===== config.mk =====
export PLATFORM = asap7
export DESIGN_NAME = rise_edge_pulse_scheduler
export DESIGN_NICKNAME = d
export VERILOG_FILES = /design/src/rtl/rise_edge_pkg.sv /design/src/rtl/rr_arbiter.sv /design/src/rtl/rise_edge_pulse_scheduler.sv
export SDC_FILE = /design/constraint.sdc
export NUM_CORES = 1
export LEC_CHECK = 0
export BUFFER_PORTS_ARGS = -buffer_cell BUFx2_ASAP7_75t_R
export CORE_MARGIN = 1.5
export CORE_UTILIZATION = 40
export CORNER = TC
export CTS_BUF_LIST = BUFx4_ASAP7_75t_R BUFx8_ASAP7_75t_R BUFx16f_ASAP7_75t_R
export DETAILED_ROUTE_END_ITERATION = 6
export PLACE_DENSITY = 0.71
export SYNTH_ARGS = -nofsm -noshare
export SYNTH_HDL_FRONTEND = slang
export SYNTH_HIERARCHICAL = 1
export SYNTH_MINIMUM_KEEP_SIZE = 0
export SYNTH_SLANG_ARGS = --single-unit

===== constraint.sdc =====
# times in ps, capacitances in fF
create_clock -name IN_CLOCK -period 370 [get_ports IN_CLOCK]
set_input_delay 55.5 -clock IN_CLOCK [delete_from_list [all_inputs] [get_ports IN_CLOCK]]
set_output_delay 55.5 -clock IN_CLOCK [all_outputs]
set_load 0.5 [all_outputs]

===== src/rtl/rise_edge_pkg.sv =====
// Shared types and helpers for the rising-edge pulse scheduler.
//  - state_e : scheduler FSM encoding (IDLE, PULSE, GAP)
//  - GAP_W   : width of the inter-pulse gap counter (covers MIN_GAP up to 255)
//  - clog2   : ceiling log2, used to size channel indices
package rise_edge_pkg;

   typedef enum logic [1:0] {
      ST_IDLE  = 2'd0,
      ST_PULSE = 2'd1,
      ST_GAP   = 2'd2
   } state_e;

   localparam int unsigned GAP_W = 8;

   // Smallest r with 2**r >= value.
   function automatic int unsigned clog2(input int unsigned value);
      int unsigned res;
      res = 0;
      for (int unsigned i = 0; i < 32; i++) begin
         if ((64'd1 << i) < 64'(value)) begin
            res = i + 1;
         end
      end
      return res;
   endfunction

endpackage


===== src/rtl/rr_arbiter.sv =====
// Combinational round-robin arbiter.
// Searches the request vector starting one position after the last granted
// index, wrapping around, and reports the first requester found.
// Ports:
//  req_i          in   N_CH          request flags
//  last_i         in   clog2(N_CH)   index granted most recently
//  grant_valid_o  out  1             at least one request present
//  grant_idx_o    out  clog2(N_CH)   selected index (0 when none)
module rr_arbiter
   import rise_edge_pkg::*;
#(
   parameter int unsigned N_CH = 4
) (
   input  logic [N_CH-1:0]        req_i,
   input  logic [clog2(N_CH)-1:0] last_i,
   output logic                   grant_valid_o,
   output logic [clog2(N_CH)-1:0] grant_idx_o
);

   localparam int unsigned CH_W = clog2(N_CH);

   logic [CH_W-1:0] cand;

   // Walk last+1 .. last+N_CH (mod N_CH); the first hit wins.
   always_comb begin
      grant_valid_o = 1'b0;
      grant_idx_o   = '0;
      cand          = '0;
      for (int unsigned k = 1; k <= N_CH; k++) begin
         cand = CH_W'((32'(last_i) + k) % N_CH);
         if (!grant_valid_o && req_i[cand]) begin
            grant_valid_o = 1'b1;
            grant_idx_o   = cand;
         end
      end
   end

endmodule


===== src/rtl/rise_edge_pulse_scheduler.sv =====
// Shares one output pulse line among N_CH pulse-input channels.
// Rising edges on each channel are queued as pending requests, granted
// round-robin, and each grant emits one OUT_PULSE of IN_LENGTH cycles
// (0 treated as 1) tagged with the channel number. At least MIN_GAP low
// cycles separate consecutive output pulses.
// Ports:
//  IN_CLOCK      in   1             clock, all state changes on rising edge
//  IN_RESET      in   1             synchronous active-high reset
//  IN_PULSE      in   N_CH          pre-synchronised channel levels
//  IN_LENGTH     in   LEN_W         pulse length, sampled at grant
//  OUT_PULSE     out  1             shared output pulse
//  OUT_CHANNEL   out  clog2(N_CH)   channel owning the current/last pulse
//  OUT_BUSY      out  1             scheduler not idle
//  OUT_PENDING   out  N_CH          pending request flags
//  OUT_OVERFLOW  out  1             edge coalesced into an already-pending request
module rise_edge_pulse_scheduler
   import rise_edge_pkg::*;
#(
   parameter int unsigned N_CH    = 4,
   parameter int unsigned LEN_W   = 8,
   parameter int unsigned MIN_GAP = 1
) (
   input  logic                   IN_CLOCK,
   input  logic                   IN_RESET,
   input  logic [N_CH-1:0]        IN_PULSE,
   input  logic [LEN_W-1:0]       IN_LENGTH,
   output logic                   OUT_PULSE,
   output logic [clog2(N_CH)-1:0] OUT_CHANNEL,
   output logic                   OUT_BUSY,
   output logic [N_CH-1:0]        OUT_PENDING,
   output logic                   OUT_OVERFLOW
);

   localparam int unsigned       CH_W     = clog2(N_CH);
   localparam logic [CH_W-1:0]   LAST_RST = CH_W'(N_CH - 1);
   localparam logic [GAP_W-1:0]  GAP_LAST = GAP_W'(MIN_GAP - 1);
   localparam logic [LEN_W-1:0]  LEN_ONE  = LEN_W'(1);

   state_e            state_q, state_d;
   logic [LEN_W-1:0]  len_cnt_q, len_cnt_d;
   logic [GAP_W-1:0]  gap_cnt_q, gap_cnt_d;
   logic [CH_W-1:0]   last_q, last_d;
   logic [CH_W-1:0]   chan_q, chan_d;
   logic [N_CH-1:0]   prev_q;
   logic [N_CH-1:0]   pending_q, pending_d;
   logic              overflow_q, overflow_d;

   logic [N_CH-1:0]   edge_c;
   logic [N_CH-1:0]   clear_c;
   logic              arb_en_c;
   logic              grant_valid_c;
   logic [CH_W-1:0]   grant_idx_c;

   // Rising-edge detect against the previous-cycle level.
   assign edge_c = IN_PULSE & ~prev_q;

   // Arbitrate while idle, or on the last gap cycle so the next pulse
   // follows after exactly MIN_GAP low cycles.
   assign arb_en_c = (state_q == ST_IDLE) ||
                     ((state_q == ST_GAP) && (gap_cnt_q == GAP_LAST));

   rr_arbiter #(
      .N_CH (N_CH)
   ) u_arb (
      .req_i         (pending_q),
      .last_i        (last_q),
      .grant_valid_o (grant_valid_c),
      .grant_idx_o   (grant_idx_c)
   );

   // Next-state, counters, grant bookkeeping and pending update.
   always_comb begin
      state_d    = state_q;
      len_cnt_d  = len_cnt_q;
      gap_cnt_d  = gap_cnt_q;
      last_d     = last_q;
      chan_d     = chan_q;
      clear_c    = '0;
      pending_d  = pending_q;
      overflow_d = 1'b0;

      case (state_q)
         ST_IDLE: begin
         end
         ST_PULSE: begin
            len_cnt_d = len_cnt_q - LEN_ONE;
            if (len_cnt_q == LEN_ONE) begin
               state_d   = ST_GAP;
               gap_cnt_d = '0;
            end
         end
         ST_GAP: begin
            gap_cnt_d = gap_cnt_q + GAP_W'(1);
            if (gap_cnt_q == GAP_LAST) begin
               state_d = ST_IDLE;
            end
         end
         default: begin
            state_d = ST_IDLE;
         end
      endcase

      // A grant overrides the IDLE fallback at the end of a gap.
      if (arb_en_c && grant_valid_c) begin
         clear_c[grant_idx_c] = 1'b1;
         last_d               = grant_idx_c;
         chan_d               = grant_idx_c;
         len_cnt_d            = (IN_LENGTH == '0) ? LEN_ONE : IN_LENGTH;
         state_d              = ST_PULSE;
      end

      // Set wins over clear: an edge on the channel being granted re-queues it.
      pending_d  = edge_c | (pending_q & ~clear_c);
      overflow_d = |(edge_c & pending_q & ~clear_c);
   end

   // State and output registers.
   always_ff @(posedge IN_CLOCK) begin
      if (IN_RESET) begin
         state_q    <= ST_IDLE;
         len_cnt_q  <= '0;
         gap_cnt_q  <= '0;
         last_q     <= LAST_RST;
         chan_q     <= '0;
         pending_q  <= '0;
         overflow_q <= 1'b0;
         prev_q     <= IN_PULSE;
      end else begin
         state_q    <= state_d;
         len_cnt_q  <= len_cnt_d;
         gap_cnt_q  <= gap_cnt_d;
         last_q     <= last_d;
         chan_q     <= chan_d;
         pending_q  <= pending_d;
         overflow_q <= overflow_d;
         prev_q     <= IN_PULSE;
      end
   end

   assign OUT_PULSE    = (state_q == ST_PULSE);
   assign OUT_BUSY     = (state_q != ST_IDLE);
   assign OUT_CHANNEL  = chan_q;
   assign OUT_PENDING  = pending_q;
   assign OUT_OVERFLOW = overflow_q;

endmodule


==> results.ini, run 1 <==
[outcome]
status=finished clean

[drt]
wl_per_cell_um=1.55
dr.pass1.iters=4
drc=0
drt_iter0_drc=62
vias_per_cell=6.48
ant_nets=0
vias=1750
totalWireLength_um=419

[clock_network]
cts_inserted_buffers=5
clk_latency_ps=54
cts_tree=built
clock-sinks=31
cts.htree.levels=2
cts-root-buf=BUFx4
cts_setup_buffers=0
clkTransAtPathRegs_ps=21
hold_buffers=0
clk_path_buf_depth=2
ctsResizeCount=0

[logic_synthesis]
seq_area_frac_synth=0.368
ys_warn_count=33
synth_comb_area_leader=simple AND/OR/NAND/NOR gates
yosysTopAreaCell=DFFHQNx1
ys.flop_type=DFFHQNx1
async_flop_share=0
ys_ff_latch=31
synth_top_cell_area_share=0.368
syn_nets=203
synth_cell_types=37
yosys-top-cells-count=31 x DFFHQNx1, 27 x INVx1, 16 x AO21x1
yosysMostFrequentCell=DFFHQNx1
synth_area_leaders=DFFHQNx1 37%, AO21x1 5.7%, INVx1 4.8%, AOI21x1 4.8%, AND2x2 4.6%
synth_cells=189
synth-compound-area-share=0.263
synthSimpleGateAreaFrac=0.267
synth_fa_ha_area_frac=0
synthXorXnorAreaFrac=0.0196
avgSynthCellArea_um2=0.130
mappedNetlistArea_um2=24.5

[worst_setup_path]
critPathRequiredTime_ps=413
worstSetupPathType=register to register
worst-path-max-fanout=6
worst_setup_path_start_kind=register
cp.arrival_ps=375
crit_path_end_kind=register

[floorplan]
die_w_um=10.8
placementRows=28
initial_core_util=0.417
core_area_um2=58.8
dieArea_um2=117
io_pins=23
dieHeight_um=10.8

[cells_and_area]
antenna_cells=0
fin_nets=227
area_growth_pct=14.3
fin_area_um2=28.1
fill_cells=312
fin_util=0.477
drive_gt1_frac=0.364

[global_routing]
grt_usage=0.0458
grt-ovfl-total=0
grt_max_degree=18
grt_pass1_vias=1743
grt_pass1_wl_um=721

[timing]
setup_ws_ps=38.1
period_minus_slack_ps=332
period_share=0.897
timing.slew.headroom=0.714
fmax_mhz=3010
rsz0062_at_grt=no
fin_setup_tns_ps=0
clock_skew_ps=2.95
hold_violations=0
tightest_slew_ps=91.4
slew_viol_final=0
setup_viol=0

[run]
maxCapViolations=0

[pwr]
clkPwrFrac=0.294
worst_ir_drop_vdd_v=0.00228
switchingPower_uw=84.4
power_frac_seq=0.434
power_density_nw_per_um2=10100
p_comb_frac=0.272
intPower_uw=199
p_sw_frac=0.298
leakage_uw=0.0237

[place]
dp_hpwl_um=321
dpl_cell_area_um2=27.1
globalplace.congestion=0.525
port_buffers=22
post-place-ws_ps=37.9

[worst_hold_path]
hold_path_class=input pin to register

[power groups by stage]
| stage | registers (uW) | logic [uW] | clock network [uW] |
|---|---|---|---|
| after global placement | 127 | 76.7 | 0 |
| after global routing | 123 | 81.0 | 87.8 |
| final | 123 | 77.2 | 83.3 |
| after CTS | 123 | 77.3 | 84.5 |
| after detailed placement | 127 | 77.3 | 0 |
| after floorplan | 124 | 71.3 | 0 |
[cell type report]
cell class / instances / area, um^2 / share of cell area
Multi-Input combinational cell: 125 / 13.5 / 0.481
Sequential cell: 31 / 9.04 / 0.322
Tap cell: 56 / 1.63 / 0.0582
Timing Repair Buffer: 22 / 1.60 / 0.0572
Inverter: 28 / 1.28 / 0.0457
Clock buffer: 7 / 0.933 / 0.0333
Clock inverter: 1 / 0.0583 / 0.00208
[metal layers]
metal	vias to the layer above	wire length, um	GRT usage
M4	22	25	0.0170
M6	0	0	0
M2	929	181	0.100
M3	82	188	0.0826
M7	-	0	0
M5	0	23	0.0251
M1	717	-	-
[cell usage in the layout (no fill, tap or decap), types with 3 or more instances in the layout]
cell and n:
NAND2x1 6, NOR2x1 5, AOI211x1 4, AND4x1 5, OA211x2 5, XNOR2x2 3, AO21x1 16, BUFx4 6
AO32x1 5, OR4x1 4, AND2x2 13, BUFx2 22, AND3x1 10, OR3x1 6, INVx1 27, DFFHQNx1 31
OA21x2 11, AOI21x1 10
[kinds of logic after synthesis]
logic type             Yosys count
flip-flops                      31
AND/OR/NAND/NOR                 65
buffers and inverters           33
XOR/XNOR                         3
AO/OA/AOI/OAI                   57
[worst max-delay path: stages (launching register included)]
cell	delay (ps)
DFFHQNx1	57
INVx1	27
INVx1	19
OR3x1	31
OA211x2	38
AOI21x1	29
INVx1	25
AND5x1	29
AOI211x1	17
AO32x1	27
OA21x2	21
[final timing paths]
kind / from / to / slack (ps) / cells after the start
setup / recovery: OUT_PENDING[3] / OUT_OVERFLOW / 38 / 10
hold / removal: IN_PULSE[1] / prev_q[1] / 2 / 1
setup reg to reg: OUT_PENDING[3] / OUT_OVERFLOW / 38 / 10
hold reg to reg: prev_q[0] / OUT_PENDING[0] / 75 / 2
[sequential cells by signal, indices dropped and copies added, names as in the netlist]
name / cells
OUT_OVERFLOW: 1
gap_cnt_q: 8
len_cnt_q: 8
OUT_PENDING: 4
last_q: 2
OUT_CHANNEL: 2
prev_q: 4
state_q: 2
[stage by stage]
stage | power (uW) | instances | hold WS, ps
finish | 283 | 270 | 2.49
global route | 292 | 270 | 0.0172
CTS | 285 | 270 | 1.46
detailed placement | 204 | 262 | 62.5
global placement | 203 | 262 | 62.1
floorplan | 195 | 189 | 44.9
(Power assumes the default switching activity.)
==> run 2, diff against run 1 <==
--- a/config.mk
+++ b/config.mk
@@ -11,6 +11,7 @@
 export CORNER = TC
 export CTS_BUF_LIST = BUFx4_ASAP7_75t_R BUFx8_ASAP7_75t_R BUFx16f_ASAP7_75t_R
 export DETAILED_ROUTE_END_ITERATION = 6
+export MAX_ROUTING_LAYER = M5
 export PLACE_DENSITY = 0.71
 export SYNTH_ARGS = -nofsm -noshare
 export SYNTH_HDL_FRONTEND = slang
==> results.ini, run 2 (synthesis gave the netlist of run 1 again) <==
[pwr]
clkPwrFrac=0.259  ; -0.035
worst_ir_drop_vdd_v=0.00220  ; -3.6%
power_density_nw_per_um2=9670  ; -4.3%
leakage_uw=0.0233  ; -1.3%
p_sw_frac=0.310  ; +0.0119
power_frac_seq=0.456  ; +0.022
intPower_uw=186  ; -6.5%
switchingPower_uw=83.5  ; -1.1%
p_comb_frac=0.286  ; +0.014

[floorplan]
placementRows=28  ; unchanged
core_area_um2=58.8  ; unchanged
dieArea_um2=117  ; unchanged
initial_core_util=0.417  ; unchanged
dieHeight_um=10.8  ; unchanged
die_w_um=10.8  ; unchanged
io_pins=23  ; unchanged

[drt]
vias_per_cell=6.55  ; +1.1%
drt_iter0_drc=68  ; +9.7%
dr.pass1.iters=2  ; -2
totalWireLength_um=416  ; -0.72%
ant_nets=0  ; unchanged
vias=1769  ; +1.1%
drc=0  ; unchanged
wl_per_cell_um=1.54  ; -0.72%

[place]
port_buffers=22  ; unchanged
dpl_cell_area_um2=27.1  ; unchanged
globalplace.congestion=0.577  ; +10%
dp_hpwl_um=323  ; +0.69%

[cells_and_area]
drive_gt1_frac=0.364  ; unchanged
fin_area_um2=27.9  ; -0.62%
fin_nets=227  ; unchanged
final_common_cell=DFFHQNx1
antenna_cells=0  ; unchanged
reg_top3=gap_cnt_q x8, len_cnt_q x8
area_growth_pct=13.6
final_cell_mix=31 x DFFHQNx1, 27 x INVx1, 22 x BUFx2, 16 x AO21x1, 13 x AND2x2
fill_cells=319  ; +2.2%

[worst_setup_path]
path_delay_family=compound AO/OA/AOI/OAI gates
worstSetupPathType=register to register
cp_slowest_cell=DFFHQNx1
crit_path_end_kind=register
worst-path-max-fanout=6  ; unchanged
critPathRequiredTime_ps=414  ; about the same
crit_top_cell=INVx1
cp.arrival_ps=373  ; -2 ps
worstPathBufferInverterCount=3  ; unchanged
crit_chain=INVx1, INVx1, OR3x1, OA211x2, AOI21x1, INVx1, AND5x1, AOI211x1, AO32x1, OA21x2
slowest_delay_ps=57  ; about the same
worst_setup_path_start_kind=register

[timing]
slew_viol_final=0  ; unchanged
fin_setup_tns_ps=0  ; unchanged
rsz0062_at_grt=no
period_share=0.889  ; -0.00808
setup_viol=0  ; unchanged
fmax_mhz=3040  ; +0.91%
hold_violations=0  ; unchanged
timing.slew.headroom=0.715  ; about the same
period_minus_slack_ps=329  ; -2.99 ps
tightest_slew_ps=91.3  ; -0.130 ps
clock_skew_ps=3.56  ; +0.605 ps

[global_routing]
grt-ovfl-total=0  ; unchanged
grt_pass1_wl_um=719  ; -0.28%
grt_max_degree=18  ; unchanged
grt_pass1_vias=1719  ; -1.4%
grt_usage=0.0584  ; +0.0126

[clock_network]
cts_tree=built
clk_latency_ps=54  ; about the same
cts.htree.levels=2  ; unchanged
cts_setup_buffers=0  ; unchanged
clkTransAtPathRegs_ps=20  ; about the same
hold_buffers=0  ; unchanged
clk_path_buf_depth=2  ; unchanged
clock-sinks=31  ; unchanged
ctsResizeCount=0  ; unchanged
cts_inserted_buffers=5  ; unchanged
cts-root-buf=BUFx4

[outcome]
status=finished clean

[worst_hold_path]
hold_path_class=input pin to register

[run]
maxCapViolations=0  ; unchanged

run 2: cell count changes in the layout (fill, tap and decap cells not counted):
| cell | change |
|---|---|
| INVx3 | +1 |
| BUFx8 | +1 |
| BUFx16f | -1 |
| BUFx4 | -1 |
run 2: cell type report:
class	instances	area [um^2]	area share
clock buffer	6	0.685	0.0246
clock inverter	2	0.131	0.00471
inverter	28	1.28	0.0460
multi-input combinational	125	13.5	0.484
sequential	31	9.04	0.324
tap	56	1.63	0.0586
timing repair buffer	22	1.60	0.0575
run 2: worst paths after layout:
check            startpoint             end  slack (ps)  cells after the start
max reg2reg  OUT_PENDING[3]    OUT_OVERFLOW          41                     10
max          OUT_PENDING[3]    OUT_OVERFLOW          41                     10
min             IN_PULSE[3]       prev_q[3]           3                      1
min reg2reg       prev_q[0]  OUT_PENDING[0]          73                      2
run 2: metal layers:
metal  track usage  wire length [um]  share of wire  up-vias
M6               -                 0              0        0
M5          0.0175                17          0.041        0
M7               -                 0              0        -
M3          0.0842               194           0.47       76
M2           0.100               176           0.42      955
M4          0.0176                28          0.067       21
M1               -                 -              -      717
run 2: power groups by stage:
stage                     clock, uW  combinational (uW)  sequential [uW]
after global routing           73.7                81.1              123
after CTS                      71.0                77.2              123
after floorplan                   0                71.3              124
final                          69.8                77.0              123
after global placement            0                76.7              127
after detailed placement          0                77.0              127
run 2: stage by stage:
stage                     std cells  setup WS [ps]  utilization  hold WS [ps]  total power, uW
after detailed placement        262           37.5        0.460          62.5              204
final                           270           41.1        0.474          3.19              270
after global routing            270           29.0        0.474          1.21              278
after floorplan                 189           55.6            -          44.9              195
after CTS                       270           41.0        0.474          2.29              271
after global placement          262           42.6        0.460          62.1              203
==> run 3, diff against run 2 <==
==> constraint.sdc (replaced) <==
# times in ps, capacitances in fF
create_clock -name IN_CLOCK -period 370 [get_ports IN_CLOCK]
set_input_delay 37 -clock IN_CLOCK [delete_from_list [all_inputs] [get_ports IN_CLOCK]]
set_output_delay 37 -clock IN_CLOCK [all_outputs]
set_load 0.5 [all_outputs]
==> results.ini, run 3 (synthesis gave the netlist of run 1 again) <==
[drt]
vias=1784  ; +0.85%
totalWireLength_um=416  ; unchanged
drc=0  ; unchanged
drt_iter0_drc=79  ; +16%
m3_length_um=193  ; -0.52%
ant_nets=0  ; unchanged
dr.pass1.iters=2  ; unchanged
wl_m4_um=29  ; +3.6%
wl_per_cell_um=1.52  ; -1.5%
wl_m2_um=176  ; unchanged
vias_per_cell=6.51  ; -0.62%

[timing]
slew_viol_final=0  ; unchanged
hold_ws_ps=1.68  ; -1.51 ps
period_minus_slack_ps=329  ; unchanged
tightest_slew_ps=91.4  ; +0.0490 ps
rsz0062_at_grt=no
clock_skew_ps=3.71  ; +0.158 ps
fmax_mhz=3040  ; unchanged
setup_viol=0  ; unchanged
timing.slew.headroom=0.714  ; about the same
hold_violations=0  ; unchanged
fin_setup_tns_ps=0  ; unchanged
period_share=0.889  ; unchanged

[cells_and_area]
reg_top3=gap_cnt_q x8, len_cnt_q x8
fill_cells=324  ; +1.6%
final_cell_mix=31 x DFFHQNx1, 27 x INVx1, 26 x BUFx2, 16 x AO21x1, 13 x AND2x2
drive_gt1_frac=0.376  ; +0.0117
final_common_cell=DFFHQNx1
fin_nets=231  ; +1.8%
antenna_cells=0  ; unchanged
area_growth_pct=14.8

[floorplan]
dieArea_um2=117  ; unchanged
placementRows=28  ; unchanged
dieHeight_um=10.8  ; unchanged
core_area_um2=58.8  ; unchanged
io_pins=23  ; unchanged
initial_core_util=0.417  ; unchanged
die_w_um=10.8  ; unchanged

[clock_network]
clk_latency_ps=55  ; about the same
cts_inserted_buffers=5  ; unchanged
clock-sinks=31  ; unchanged
clkTransAtPathRegs_ps=20  ; about the same
cts-root-buf=BUFx4
ctsResizeCount=0  ; unchanged
cts.htree.levels=2  ; unchanged
clk_path_buf_depth=2  ; unchanged
cts_tree=built

[worst_setup_path]
crit_top_cell=INVx1
rr_startpoint=OUT_PENDING[3]
crit_path_end=OUT_OVERFLOW
reg2reg_to=OUT_OVERFLOW
cp_slowest_cell=DFFHQNx1
worst-path-max-fanout=6  ; unchanged
slowest_delay_ps=57  ; about the same
worstSetupPathType=register to register
worst_setup_path_start_kind=register
crit_start=OUT_PENDING[3]
cp.arrival_ps=373  ; about the same
crit_chain=INVx1, INVx1, OR3x1, OA211x2, AOI21x1, INVx1, AND5x1, AOI211x1, AO32x1, OA21x2
crit_path_end_kind=register
r2r_slack_ps=41  ; about the same
worst-r2r-cell-count=10  ; unchanged
critPathRequiredTime_ps=414  ; about the same

[outcome]
status=finished clean

[pwr]
leakage_uw=0.0236  ; +1.2%
p_total_uw=270  ; +0.28%
worst_ir_drop_vdd_v=0.00220  ; +0.28%
power_density_nw_per_um2=9600  ; -0.75%

[worst_hold_path]
hold_path_class=input pin to register

[global_routing]
grt_pass1_wl_um=723  ; +0.56%
grt-ovfl-total=0  ; unchanged
grt_pass1_vias=1741  ; +1.3%
grt_max_degree=18  ; unchanged
grt_usage=0.0586  ; +0.000227

[place]
dp_hpwl_um=323  ; unchanged
globalplace.congestion=0.577  ; unchanged
port_buffers=22  ; unchanged

[run]
maxCapViolations=0  ; unchanged

==> run 3: cell count changes in the layout (fill, tap and decap cells not counted) <==
cell,previous run,this run
BUFx2,22,26
==> run 3: per-stage QoR <==
step	utilization	instance area (um^2)	cells	setup slack, ps
final	0.479	28.2	274	41.1
after global routing	0.479	28.2	274	29.0
after CTS	0.479	28.2	274	41.0
after detailed placement	0.460	27.1	262	37.5
after global placement	0.460	27.1	262	42.6
after floorplan	-	24.5	189	55.6
==> run 3: timing repair <==
action | in CTS | in global routing
setup buffers | 0 | 0
hold buffers | 4 | 0
hold endpoints to repair | 4 | 0
==> run 3: metal layers <==
metal	track usage	vias up	part of all wire
M4	0.0176	21	0.070
M3	0.0849	78	0.46
M7	-	-	0
M5	0.0172	0	0.038
M6	-	0	0
M1	-	725	-
M2	0.101	960	0.42
==> run 3: cell type report <==
| cell class | instances | area, um^2 | area share |
|---|---|---|---|
| clock buffers | 6 | 0.685 | 0.0243 |
| clock inverters | 2 | 0.131 | 0.00466 |
| inverters | 28 | 1.28 | 0.0455 |
| multi-input cells | 125 | 13.5 | 0.479 |
| flip-flops and latches | 31 | 9.04 | 0.321 |
| well taps | 56 | 1.63 | 0.0580 |
| repair buffers | 26 | 1.90 | 0.0673 |
==> run 3: power by group <==
group	internal, uW	switching (uW)	total [uW]	leakage (uW)
registers	114	9.18	123	0.00695
logic	37.8	39.9	77.7	0.0157
clock network	35.1	34.7	69.9	0.000964
total	187	83.8	270	0.0236
==> run 3: worst min-delay path by stage <==
stage                start  slack [ps]        end  cells after the start
5_1_grt        IN_PULSE[1]         0.2  prev_q[1]                      2
3_3_place_gp   IN_PULSE[3]          44  prev_q[3]                      1
6_report       IN_PULSE[3]           2  prev_q[3]                      2
4_1_cts        IN_PULSE[3]         0.6  prev_q[3]                      2
2_1_floorplan  IN_PULSE[0]          26  prev_q[0]                      0
3_5_place_dp   IN_PULSE[3]          44  prev_q[3]                      1
==> run 3: critical path, delay by kind of cell (launching register included) <==
| family | cells | cell delay [ps] |
|---|---|---|
| AOI/OAI and AO/OA | 5 | 132 |
| buffers and inverters | 3 | 70 |
| DFF | 1 | 57 |
| and+or+nand+nor | 2 | 59 |
